File: config.mk
export PLATFORM = asap7
export DESIGN_NAME = ram_burst_sequencer
export DESIGN_NICKNAME = d
export VERILOG_FILES = /design/src/rtl/ram_burst_sequencer.sv
export SDC_FILE = /design/constraint.sdc
export NUM_CORES = 1
export LEC_CHECK = 0
export BUFFER_PORTS_ARGS = -buffer_cell BUFx2_ASAP7_75t_R
export CAP_MARGIN = 20
export CORE_ASPECT_RATIO = 0.5
export CORE_UTILIZATION = 35
export CORNER = BC
export DETAILED_ROUTE_END_ITERATION = 12
export PLACE_DENSITY = 0.62
export SETUP_SLACK_MARGIN = 2.0
export SLEW_MARGIN = 20
export SYNTH_ARGS = -nofsm -noshare
export SYNTH_HDL_FRONTEND = slang
export SYNTH_SLANG_ARGS = --single-unit
File: constraint.sdc
# times in ps, capacitances in fF
create_clock -name clk -period 240 [get_ports clk]
set_clock_uncertainty 5 [all_clocks]
set_input_delay 12 -clock clk [delete_from_list [all_inputs] [get_ports clk]]
set_output_delay 12 -clock clk [all_outputs]
set_load 5 [all_outputs]
File: src/rtl/ram_burst_sequencer.sv
// Burst front-end for the small synchronous RAM: turns valid/ready burst requests into
// per-beat RAM strobes with address auto-increment/wrap and a registered read beat.
module ram_burst_sequencer #(
  parameter int unsigned ADDR_SIZE = 2,
  parameter int unsigned DATA_SIZE = 8,
  parameter int unsigned LEN_SIZE  = 3
) (
  input  logic                 clk,
  input  logic                 reset,
  input  logic                 req_valid,
  output logic                 req_ready,
  input  logic                 req_write,
  input  logic [ADDR_SIZE-1:0] req_addr,
  input  logic [LEN_SIZE-1:0]  req_len,
  input  logic                 wr_valid,
  output logic                 wr_ready,
  input  logic [DATA_SIZE-1:0] wr_data,
  output logic                 rd_valid,
  input  logic                 rd_ready,
  output logic [DATA_SIZE-1:0] rd_data,
  output logic                 busy,
  output logic                 done,
  output logic [ADDR_SIZE-1:0] ram_addr,
  output logic                 ram_we,
  output logic                 ram_rd,
  output logic                 ram_cs,
  output logic [DATA_SIZE-1:0] ram_din,
  input  logic [DATA_SIZE-1:0] ram_dout
);

  localparam logic [1:0] StIdle  = 2'd0;
  localparam logic [1:0] StWrite = 2'd1;
  localparam logic [1:0] StRead  = 2'd2;

  logic [1:0]           state_q, state_d;
  logic [ADDR_SIZE-1:0] cur_addr_q, cur_addr_d;
  logic [LEN_SIZE-1:0]  remaining_q, remaining_d;
  logic                 rd_valid_q, rd_valid_d;
  logic [DATA_SIZE-1:0] rd_data_q, rd_data_d;
  logic                 done_q, done_d;

  logic wr_beat, rd_issue, beat;

  // Reset gates every handshake and strobe so nothing reaches the RAM while it clears.
  assign wr_beat  = !reset && (state_q == StWrite) && wr_valid;
  assign rd_issue = !reset && (state_q == StRead) && (!rd_valid_q || rd_ready);
  assign beat     = wr_beat || rd_issue;

  assign req_ready = !reset && (state_q == StIdle);
  assign wr_ready  = !reset && (state_q == StWrite);
  assign ram_we    = wr_beat;
  assign ram_rd    = rd_issue;
  assign ram_cs    = beat;
  assign ram_addr  = cur_addr_q;
  assign ram_din   = wr_data;
  assign busy      = (state_q != StIdle);
  assign done      = done_q;
  assign rd_valid  = rd_valid_q;
  assign rd_data   = rd_data_q;

  always_comb begin
    state_d     = state_q;
    cur_addr_d  = cur_addr_q;
    remaining_d = remaining_q;
    done_d      = 1'b0;
    rd_valid_d  = rd_valid_q;
    rd_data_d   = rd_data_q;

    case (state_q)
      StIdle: begin
        if (req_valid) begin
          cur_addr_d  = req_addr;
          remaining_d = req_len;
          state_d     = req_write ? StWrite : StRead;
        end
      end
      StWrite, StRead: begin
        if (beat) begin
          cur_addr_d  = cur_addr_q + 1'b1;
          remaining_d = remaining_q - 1'b1;
          if (remaining_q == '0) begin
            state_d = StIdle;
            done_d  = 1'b1;
          end
        end
      end
      default: state_d = StIdle;
    endcase

    // The holding register drains in any state, including after the burst has ended.
    if (rd_issue) begin
      rd_valid_d = 1'b1;
      rd_data_d  = ram_dout;
    end else if (rd_ready) begin
      rd_valid_d = 1'b0;
    end
  end

  always_ff @(posedge clk) begin
    if (reset) begin
      state_q     <= StIdle;
      cur_addr_q  <= '0;
      remaining_q <= '0;
      done_q      <= 1'b0;
      rd_valid_q  <= 1'b0;
      rd_data_q   <= '0;
    end else begin
      state_q     <= state_d;
      cur_addr_q  <= cur_addr_d;
      remaining_q <= remaining_d;
      done_q      <= done_d;
      rd_valid_q  <= rd_valid_d;
      rd_data_q   <= rd_data_d;
    end
  end

endmodule

* Word level (Yosys, flattened, before mapping) *
Cells that the tools add are included.

storage, ports and cells
  word-level logic and storage cells = 47
  output and inout port bits = 26
  input bits = 27
  flip-flop bits (word level) = 17

operators by class
  eq/ne operators = 5
  add/subtract/negate cells = 2
  bitwise operators = 2
  muxes and demuxes = 14
  reductions and logical operators = 18

operators by type and width
  operator                                             number
  two-way mux 2 bit                                    6
  one-hot mux 2 bit (2 select lines)                   2
  two-way mux 3 bit                                    2
  inequality test 2 bit, second input constant         3
  one-hot mux 3 bit (2 select lines)                   1
  AND reduction 3 bit                                  2
  nonzero test 2 bit                                   3
  logical AND 1 bit                                    5
  zero test 3 bit                                      1
  two-way mux 1 bit                                    3
  OR reduction 3 bit                                   1
  subtractor 3 x 1 -> 3 bit, second input constant     1
  adder 2 x 1 -> 2 bit, second input constant          1
  equality test 2 x 1 -> 1 bit, second input constant  1
  equality test 2 bit, second input constant           1
  zero test 1 bit                                      2
  zero test 2 bit                                      1
  logical OR 1 bit                                     2
  inverter 1 bit                                       2
  OR reduction 2 bit                                   1

* Longest topological paths before layout *
Gate-level depths: netlist of the first run.

  depth after elaboration = 6
  depth in mapped cells = 7
  mapped depth without buffers = 5

* Worst setup path before layout of the first run *
No wires, ideal clock.

  path type = reg-to-reg
  start point = reg state_q[0]
  end point = reg cur_addr_q[1] (netlist: ram_addr[1])
  path slack = 61.0 ps
  buffers on the path = 1
  setup time = 15.2 ps
  arrival = 158.8 ps
  cell stages (with the launch flop) = 6
  cells stage by stage = DFFHQNx1 > BUFx6f > OR4x2 > INVx3 > OA31x2 > OA211x2

on the way
  cells in the longest elaborated chain, start to end = 6
  elaborated cells between the ends (all ways) = 14
  classes of those cells = eq/ne: 4; mux: 1; reduce/logical: 9

ends and longest elaborated chain
  item                             line  RTL
  start, declared                  35    logic [1:0] state_q, state_d;
  start signal, assigned           101   state_q <= StIdle;
  start signal, assigned           108   state_q <= state_d;
  equality test 2 x 1 -> 1 bit     45    assign wr_beat = !reset && (state_q == StWrite) && wr_valid;
  logical AND 1 bit (2 in a row)   45
  net ram_we                       24    output logic ram_we,
  logical OR 1 bit                 47    assign beat = wr_beat || rd_issue;
  inequality test 2 bit (no line)  n/a
  AND reduction 3 bit (no line)    n/a
  end signal, assigned             109   cur_addr_q <= cur_addr_d;
  end, declared                    36    logic [ADDR_SIZE-1:0] cur_addr_q, cur_addr_d;

The timed path passes the listed nets, and every way through them passes these cells.
A chain may end at the register's enable or synchronous reset.

* Worst setup path in the final report of the first run *
  start point = reg state_q[1]
  end point = out ram_rd

on the way
  cells in the longest elaborated chain, start to end = 3

ends and longest elaborated chain
  item                            line  RTL
  equality test 2 bit             46    assign rd_issue = !reset && (state_q == StRead) && (!rd_valid_q || rd_ready);
  logical AND 1 bit (2 in a row)  46
  end, declared                   25    output logic ram_rd,

Every way passes these cells.

==> summary.txt, run 1 <==
Die
  • Die area: 75.1 um2
  • Die height: 6.65 um
  • Initial core utilization: 37.9%
  • Row count: 16
  • IO Count: 53
  • CORE AREA: 39.9 um2
  • Die X: 11.3 um

Timing
  • Tmin final: 226 ps
  • Hold Vio Cnt, Final: 0
  • Fmax: between 4000 and 5000 MHz
  • Finish-stage setup viols: 0
  • Worst-margin pin slew: approximately 82 ps
  • Final worst-path cycle share: a little over nine tenths
  • Hold slack: roughly 3.5 ps
  • Fin. max-slew vios: 0
  • Unrepaired setup endpoints after global routing: false
  • Slew HR: 74.5%
  • Total negative slack: 0 ps

Global routing
  • Global-route wire length before repair: 493 um
  • GRT Resource Usage Total: 5.31%
  • M4 Use GR: 2.71%
  • Grt ovf: 0
  • Number of global-route vias before repair: ~1100
  • M3 Use GR: a little under a tenth
  • Largest net degree at the start of global routing: 16
  • Busiest grt layer: M2
  • Global-route M2 utilization: 11.6%

Clock network
  • Worst-Skew Late Latency: around 33 ps
  • CTS clock-pin slew for the worst setup and hold paths: between 20 and 25 ps
  • Clk root buf: BUFx2
  • # H-tree levels: 1
  • CTS tree: built
  • Post-CTS Repair Setup Buffers: 0
  • Num CTS Buffers: 3
  • Clock sinks: 17
  • Clock Tree Buf Depth: 2

Worst setup path
  • Critical path arrival: 209 ps
  • Worst setup EP type: primary output
  • Startpoint types: register
  • Setup CP Type: register to primary output
  • WP data required: 223 ps
  • CP max FO: 15

Final layout
  • Fillers: 222
  • Layout cell share with drive strength beyond 1: 55.8%
  • Most common cell after layout, fill and taps aside: BUFx2
  • Non-filler instance count after layout: 186
  • Area Growth Syn to Fin: 19.0%
  • Final antenna diode count: 0
  • Layout Nets: approximately 180
  • Most frequent cells in the layout: BUFx2, INVx1, DFFHQNx1, OR2x2, OA211x2

Synth
  • Post-synthesis compound-gate area fraction: between 20% and 30%
  • Post-synth net total: 149
  • Dominant combinational cell family by area after synthesis: compound AO/OA/AOI/OAI gates
  • Xor and xnor area share after synthesis: under 10%
  • Post-synth ARST share: 0%
  • Synth Warn #: 1
  • Synthesized instance count: ~120
  • Post-Syn Area: 15.1 um2
  • Fraction of the mapped netlist area in adder cells: 0%
  • Simple-gate portion of the synthesized area: 20.0%
  • Avg Inst Size Synth: 0.124 um2
  • Sequential area share after synthesis: 32.8%
  • Synth Flop Type: DFFHQNx1
  • Synth Register Bits: 17
  • Post-synth cell types: 27

Hold path
  • Worst min path class: primary input to register

Pwr
  • Largest vdd supply drop: 0.00285 V
  • Power per cell area: 15100 nW/um2
  • Switching Fraction: 32.3%
  • P_leak: 11.3 nW
  • Pint: ~0.00018 W
  • Share of power burned in registers: 47.2%
  • Power Total: between 0.0002 and 0.0003 W
  • Combinational power share: 31.8%
  • Power share of the clock group: 21.0%
  • Switching pwr: 0.0000875 W

Outcome
  • Status: completed

Routing
  • Vias per inst: roughly 6.2
  • Antenna-violating nets left: 0
  • Initial DRC count: 23
  • Total iterations of the first detailed-routing run: 2
  • Routed WL: 303 um
  • Routed WL per cell: 1.63 um
  • DRC viols: 0
  • Vias: 1159

Placed design
  • Port bufs: 36
  • Hpwl dp: ~230 um
  • Dpl cells: ~180
  • GP Congestion: between 0.4 and 0.5

Job
  • Max_cap viols: 0
repair_timing:
action                    in CTS  in global routing
resized for setup              0                  0
hold buffers                   6                  0
hold endpoints to repair       5                  0
critical path, cell delays in order, from the launching register on:
cell and delay, ps:
DFFHQNx1 74, INVx5 10, OA211x2 46, AND2x2 23, BUFx2 19
power by group through the flow:
stage               logic [W]  clock network [W]  registers [W]
detailed placement  0.0000841                  0       0.000132
CTS                 0.0000866          0.0000587       0.000128
global route        0.0000900          0.0000618       0.000129
floorplan           0.0000781                  0       0.000129
global placement    0.0000838                  0       0.000132
finish              0.0000861          0.0000569       0.000128
cells by family (layout without fill, tap and decap cells):
family | after synthesis | in the layout
AO/OA/AOI/OAI | 31 | 31
AND/OR/NAND/NOR | 34 | 34
XOR/XNOR | 3 | 3
buffers and inverters | 37 | 69
flip-flops | 17 | 17
per-layer routing:
| metal | up-vias | wire length, um | part of all wire, % |
|---|---|---|---|
| M7 | - | 0 | 0 |
| M6 | 0 | 0 | 0 |
| M5 | 0 | 20 | 6.6 |
| M4 | 35 | 31 | 10 |
| M3 | 78 | 130 | 43 |
| M2 | 580 | 120 | 40 |
| M1 | 466 | - | - |
registers in the layout (all words and copies together) (netlist names):
| signal | flops |
|---|---|
| ram_addr | 2 |
| rd_valid | 1 |
| state_q | 2 |
| remaining_q | 3 |
| rd_data | 8 |
| done | 1 |
final timing paths:
kind / startpoint / endpoint / slack (ps) / cells past startpoint
hold / removal: req_len[1] / remaining_q[1]$_SDFFE_PP0P_ / 3 / 4
setup / recovery: state_q[1]$_SDFFE_PP0P_ / ram_rd / 14 / 4
setup reg to reg: state_q[1]$_SDFFE_PP0P_ / remaining_q[2]$_SDFFE_PP0P_ / 44 / 4
hold reg to reg: ram_addr[0]$_SDFFE_PP0P_ / ram_addr[0]$_SDFFE_PP0P_ / 43 / 1
cell type report:
| type | instances | area, um2 | area share (%) |
|---|---|---|---|
| multi-input cells | 68 | 7.63 | 42.3 |
| flip-flops and latches | 17 | 4.96 | 27.5 |
| repair buffers | 43 | 3.15 | 17.5 |
| inverters | 22 | 1.05 | 5.83 |
| well taps | 32 | 0.933 | 5.18 |
| clock buffers | 4 | 0.292 | 1.62 |
synthesized netlist by cell type, types with 3 or more instances:
cell type	n	area, um2
INVx1	20	0.875
DFFHQNx1	17	4.96
OR2x2	12	1.05
BUFx2	11	0.802
OA211x2	11	1.28
NAND2x1	6	0.525
AO32x1	5	0.583
AND3x1	4	0.350
AOI21x1	4	0.467
OA31x2	4	0.875
OR3x1	4	0.350
AND2x2	3	0.262
BUFx6f	3	0.437
OA21x2	3	0.306
stage by stage:
stage / area [um2] / utilization [%] / setup slack, ps
after global placement: 17.3 / 43.3 / 43.8
after detailed placement: 17.3 / 43.3 / 42.8
after CTS: 18.0 / 45.1 / 13.1
after floorplan: 15.1 / - / 61.0
after global routing: 18.0 / 45.1 / 5.89
final: 18.0 / 45.1 / 13.7
No activity file was read; power rests on OpenSTA's default activity.
==> run 2, diff against run 1 <==
- BUFFER_PORTS_ARGS: -buffer_cell BUFx2_ASAP7_75t_R -> default
- DONT_BUFFER_PORTS: default -> 1
- PLACE_DENSITY: 0.62 -> 0.5
- clock period: 240 -> 250 ps (I/O delays scaled with it)
==> summary.txt, run 2 (synthesized netlist as in run 1, its figures left out) <==
Outcome
  • Status: completed

Timing
  • Worst-margin pin slew: 81.6 ps (-0.0214 ps)
  • Tmin final: around 220 ps
  • Finish-stage setup viols: 0 (unchanged)
  • Fmax: 4640 MHz
  • Slew HR: 74.5% (about the same)
  • Final worst-path cycle share: 86.2%
  • Hold Vio Cnt, Final: 0 (unchanged)
  • Total negative slack: 0 ps (unchanged)
  • Unrepaired setup endpoints after global routing: false
  • Fin. max-slew vios: 0 (unchanged)

Clock network
  • Num CTS Buffers: 3 (unchanged)
  • Clock sinks: 17 (unchanged)
  • Clk root buf: BUFx2
  • Worst-Skew Late Latency: 34 ps (about the same)
  • CTS clock-pin slew for the worst setup and hold paths: 24 ps (about the same)
  • # H-tree levels: 1 (unchanged)
  • Clock Tree Buf Depth: 2 (unchanged)
  • CTS tree: built

Worst setup path
  • Worst setup EP type: primary output
  • Slowest-stage cell, CP: DFFHQNx1
  • Critical path arrival: 198 ps (-11 ps)
  • Setup CP Type: register to primary output
  • Startpoint types: register
  • Crit path from: state_q[1]$_SDFFE_PP0P_
  • R2r startpoint: state_q[1]$_SDFFE_PP0P_
  • R2r endpoint: remaining_q[1]$_SDFFE_PP0P_
  • Path depth of the worst reg2reg path: 5 (+1)
  • CP max FO: 15 (unchanged)
  • WP buf/inv: 1 (-1)
  • Cell family with the largest share of critical-path delay: flip-flops
  • WP data required: 233 ps (+10 ps)
  • Worst R2R Setup Slack: 52 ps (+9 ps)
  • CP max stage delay: 74 ps (about the same)
  • Worst-path cell chain: INVx5 -> OA211x2 -> AND2x2

Routing
  • Routed WL per cell: 1.93 um (+18%)
  • DRC viols: 0 (unchanged)
  • Initial DRC count: 34 (+48%)
  • Vias: 1093 (-5.7%)
  • Antenna-violating nets left: 0 (unchanged)
  • Vias per inst: 6.54 (+5.0%)
  • DR WL M3: 129 um (-0.77%)
  • M4 wire len: 46 um (+48%)
  • Top Metal Used: M5
  • WL M2: 133 um (+11%)
  • Routed WL: 322 um (+6.3%)
  • Total iterations of the first detailed-routing run: 2 (unchanged)

Placed design
  • Port bufs: 0 (-100%)
  • GP Congestion: 0.481 (-1.1%)
  • Dpl cells: 141 (-20%)
  • Hpwl dp: 225 um (-0.66%)

Final layout
  • Most frequent cells in the layout: BUFx2, INVx1, DFFHQNx1, OR2x2, OA211x2
  • Most common cell after layout, fill and taps aside: BUFx2
  • Area Growth Syn to Fin: 11.0%
  • Layout cell share with drive strength beyond 1: 49.6% (-6.2 points)
  • Final antenna diode count: 0 (unchanged)
  • Max reg flops: 8 (unchanged)
  • Non-filler instance count after layout: 167 (-10%)
  • Layout Nets: 163 (-10%)

Die
  • Row count: 16 (unchanged)
  • CORE AREA: 39.9 um2 (unchanged)
  • Initial core utilization: 37.9% (unchanged)
  • Die area: 75.1 um2 (unchanged)
  • Die height: 6.65 um (unchanged)
  • IO Count: 53 (unchanged)
  • Die X: 11.3 um (unchanged)

Pwr
  • Share of power burned in registers: 43.9% (-3.3 points)
  • Largest vdd supply drop: 0.00335 V (+17%)
  • Pint: 0.000193 W (+5.2%)
  • Power Total: 0.000279 W (+2.9%)
  • Power per cell area: 16600 nW/um2 (+10%)
  • Power share of the clock group: 28.6% (+7.6 points)
  • P_leak: 10.5 nW (-7.0%)
  • Switching pwr: 0.0000859 W (-1.9%)
  • Switching Fraction: 30.8% (-1.5 points)
  • Combinational power share: 27.5% (-4.3 points)

Global routing
  • Largest net degree at the start of global routing: 16 (unchanged)
  • GRT Resource Usage Total: 5.66% (+0.35 points)
  • Grt ovf: 0 (unchanged)
  • Number of global-route vias before repair: 1048 (-6.7%)
  • Global-route wire length before repair: 515 um (+4.5%)

Hold path
  • Worst hold start: req_len[0]
  • Worst min path class: primary input to register
  • Hold endpoint: remaining_q[0]$_SDFFE_PP0P_
  • Hold Path Depth: 4 (unchanged)

Job
  • Max_cap viols: 0 (unchanged)
run 2: per-layer routing:
layer / track usage [%] / vias to the layer above
M1: - / 428
M2: 13.1 / 549
M3: 9.70 / 87
M4: 3.85 / 29
M5: 1.20 / 0
M6: 0 / 0
M7: 0 / -
run 2: power by group through the flow:
stage | Combinational (W) | Clock, W | Sequential, W
after floorplan | 0.0000750 | 0 | 0.000124
after global placement | 0.0000673 | 0 | 0.000127
after detailed placement | 0.0000671 | 0 | 0.000127
after CTS | 0.0000768 | 0.0000819 | 0.000123
after global routing | 0.0000799 | 0.0000865 | 0.000123
final | 0.0000766 | 0.0000799 | 0.000122
run 2: worst max-delay path by stage:
stage                                             end  slack (ps)  cells past startpoint
after floorplan              ram_addr[1]$_SDFFE_PP0P_          71                      5
after global placement    remaining_q[2]$_SDFFE_PP0P_          53                      4
after detailed placement  remaining_q[2]$_SDFFE_PP0P_          52                      4
after CTS                                      ram_cs          34                      3
after global routing                           ram_rd          28                      3
final                                          ram_rd          34                      3
run 2: layout make-up:
cell class,count,area [um2]
Sequential cell,17,4.96
Multi-Input combinational cell,68,7.63
Inverter,22,1.05
Fill cell,190,23.1
Timing Repair Buffer,24,1.78
Clock buffer,4,0.452
Tap cell,32,0.933
run 2: stage by stage:
step | area (um2) | worst slack (ps) | hold slack [ps] | utilization [%]
floorplan | 15.1 | 71.0 | 15.0 | -
global route | 16.8 | 27.8 | 0.845 | 42.1
finish | 16.8 | 34.5 | 1.26 | 42.1
CTS | 16.8 | 34.2 | 0.710 | 42.1
global placement | 14.7 | 53.2 | 2.96 | 37.0
detailed placement | 14.7 | 51.5 | 3.29 | 37.0
run 2: worst register-to-register path, stage delays in order, from the launching register on:
cell and delay [ps]:
DFFHQNx1 74, INVx5 11, OA211x2 47, OR4x1 35, AOI21x1 8, BUFx2 13
run 2: what timing repair did:
| action | CTS | global route |
|---|---|---|
| gates resized for setup | 0 | 0 |
| hold endpoints to repair | 14 | 0 |
| hold buffers | 22 | 0 |
| setup buffers | 0 | 0 |
==> run 3, diff against run 2 <==
--- a/config.mk
+++ b/config.mk
@@ -7,2 +7,3 @@
 export LEC_CHECK = 0
+export ABC_CLOCK_PERIOD_IN_PS = 250
 export CAP_MARGIN = 20
==> constraint.sdc (replaced) <==
# times in ps, capacitances in fF
create_clock -name clk -period 250 [get_ports clk]
set_clock_uncertainty 5 [all_clocks]
set_input_delay 37.5 -clock clk [delete_from_list [all_inputs] [get_ports clk]]
set_output_delay 37.5 -clock clk [all_outputs]
set_load 5 [all_outputs]
==> summary.txt, run 3 (synthesized netlist as in run 1, its figures left out) <==
Worst setup path
  • R2r startpoint: state_q[1]$_SDFFE_PP0P_
  • Path depth of the worst reg2reg path: 4 (-1)
  • R2r endpoint: ram_addr[1]$_SDFFE_PP0P_
  • Worst R2R Setup Slack: 51 ps (about the same)
  • Slowest-stage cell, CP: DFFHQNx1
  • Critical path arrival: 197 ps (about the same)
  • Setup CP Type: register to primary output
  • Worst-path cell chain: INVx5 -> OA211x2 -> AND2x2
  • WP data required: 208 ps (-25 ps)
  • Startpoint types: register
  • CP max FO: 15 (unchanged)
  • CP max stage delay: 74 ps (about the same)
  • Worst setup EP type: primary output

Routing
  • Routed WL: 303 um (-5.9%)
  • Initial DRC count: 26 (-24%)
  • Routed WL per cell: 2.10 um (+9.1%)
  • Antenna-violating nets left: 0 (unchanged)
  • Vias per inst: 7.06 (+7.8%)
  • Total iterations of the first detailed-routing run: 2 (unchanged)
  • DRC viols: 0 (unchanged)
  • Vias: 1016 (-7.0%)

Clock network
  • CTS tree: built
  • Clk root buf: BUFx2
  • Post-CTS Repair Setup Buffers: 0 (unchanged)
  • # H-tree levels: 1 (unchanged)
  • Worst-Skew Late Latency: 34 ps (about the same)
  • Clock sinks: 17 (unchanged)
  • CTS clock-pin slew for the worst setup and hold paths: 24 ps (about the same)
  • Clock Tree Buf Depth: 2 (unchanged)
  • Num CTS Buffers: 3 (unchanged)

Hold path
  • Worst min path class: primary input to register
  • Worst hold start: wr_valid
  • Hold Path Depth: 2 (-2)
  • Hold endpoint: state_q[0]$_SDFFE_PP0P_

Timing
  • Hold Vio Cnt, Final: 0 (unchanged)
  • Final worst-path cycle share: 95.9% (+9.7 points)
  • Tmin final: 240 ps (+24.2 ps)
  • Unrepaired setup endpoints after global routing: false
  • Worst-margin pin slew: 81.3 ps (-0.358 ps)
  • Worst setup margin: 10.3 ps (-24.2 ps)
  • Fmax: 4170 MHz (-10%)
  • Slew HR: 74.6% (+0.11 points)
  • Finish-stage setup viols: 0 (unchanged)
  • Total negative slack: 0 ps (unchanged)
  • Fin. max-slew vios: 0 (unchanged)

Global routing
  • GRT Resource Usage Total: 5.30% (-0.36 points)
  • Global-route wire length before repair: 477 um (-7.4%)
  • Grt ovf: 0 (unchanged)
  • Largest net degree at the start of global routing: 16 (unchanged)
  • Number of global-route vias before repair: 959 (-8.5%)

Placed design
  • GP Congestion: 0.494 (+2.7%)
  • Placed Instance Area: 14.6 um2 (-1.2%)
  • Port bufs: 0 (unchanged)
  • DP Worst Slack: 47.1 ps (-4.38 ps)
  • Hpwl dp: 226 um (+0.22%)

Final layout
  • Max reg flops: 8 (unchanged)
  • Most frequent cells in the layout: INVx1, DFFHQNx1, OR2x2, OA211x2, NAND2x1
  • Layout cell share with drive strength beyond 1: 39.3% (-10 points)
  • Design area: 15.1 um2 (-10%)
  • Area Growth Syn to Fin: -0.289%
  • Layout Nets: 140 (-14%)
  • Final antenna diode count: 0 (unchanged)
  • Most common cell after layout, fill and taps aside: INVx1

Pwr
  • Power per cell area: 17700 nW/um2 (+6.7%)
  • Largest vdd supply drop: 0.00384 V (+15%)
  • P_leak: 9.26 nW (-11%)

Die
  • Initial core utilization: 37.9% (unchanged)
  • Die height: 6.65 um (unchanged)
  • Die area: 75.1 um2 (unchanged)
  • IO Count: 53 (unchanged)
  • CORE AREA: 39.9 um2 (unchanged)
  • Die X: 11.3 um (unchanged)
  • Row count: 16 (unchanged)

Outcome
  • Status: completed

Job
  • Max_cap viols: 0 (unchanged)
-- run 3: cell types whose count changed in the layout (fill, tap and decap cells not counted), sizes merged --
cell,previous run,this run
BUF,28,5
-- run 3: worst max-delay path by stage --
stage	start	end	slack, ps	depth (start not counted)
5_1_grt	state_q[0]$_SDFFE_PP0P_	ram_rd	3	2
3_5_place_dp	state_q[0]$_SDFFE_PP0P_	ram_addr[1]$_SDFFE_PP0P_	47	4
3_3_place_gp	state_q[0]$_SDFFE_PP0P_	remaining_q[2]$_SDFFE_PP0P_	49	4
4_1_cts	state_q[1]$_SDFFE_PP0P_	ram_cs	10	3
2_1_floorplan	state_q[0]$_SDFFE_PP0P_	ram_rd	68	5
6_report	state_q[1]$_SDFFE_PP0P_	ram_rd	10	3
-- run 3: what timing repair did --
action | 4_1_cts | 5_1_grt
gates resized for setup | 0 | 0
hold buffers | 1 | 0
hold endpoints to repair | 4 | 0
-- run 3: worst max-delay path: cells and delay by family, from the launching register on --
family / cells / cell delay [ps]
flip-flops: 1 / 74
AO/OA/AOI/OAI: 1 / 46
AND/OR/NAND/NOR: 1 / 29
buffers and inverters: 1 / 10
-- run 3: power breakdown --
group / switching [W] / internal (W) / leakage, nW / total [W]
sequential: 0.00000910 / 0.000114 / 2.77 / 0.000123
combinational: 0.0000371 / 0.0000282 / 6.13 / 0.0000652
clock: 0.0000357 / 0.0000433 / 0.359 / 0.0000790
total: 0.0000819 / 0.000186 / 9.26 / 0.000268
-- run 3: layout make-up --
class / instances / area (um2)
flip-flops and latches: 17 / 4.96
multi-input cells: 68 / 7.63
well taps: 32 / 0.933
repair buffers: 1 / 0.0729
fillers: 210 / 24.8
inverters: 22 / 1.05
clock buffers: 4 / 0.452
-- run 3: routing by layer --
| metal | up-vias | track usage (%) | wire length [um] |
|---|---|---|---|
| M1 | 382 | - | - |
| M2 | 524 | 11.9 | 126 |
| M5 | 0 | 2.04 | 22 |
| M6 | 0 | 0 | 0 |
| M3 | 81 | 8.77 | 115 |
| M7 | - | 0 | 0 |
| M4 | 29 | 3.58 | 40 |
-- run 3: stage by stage --
stage	utilization, %	hold slack, ps	std cells	power, W
floorplan	-	39.7	122	0.000199
global placement	36.5	28.0	139	0.000192
detailed placement	36.5	28.3	139	0.000192
CTS	37.8	2.83	144	0.000269
global route	37.8	2.04	144	0.000275
finish	37.8	2.66	144	0.000268
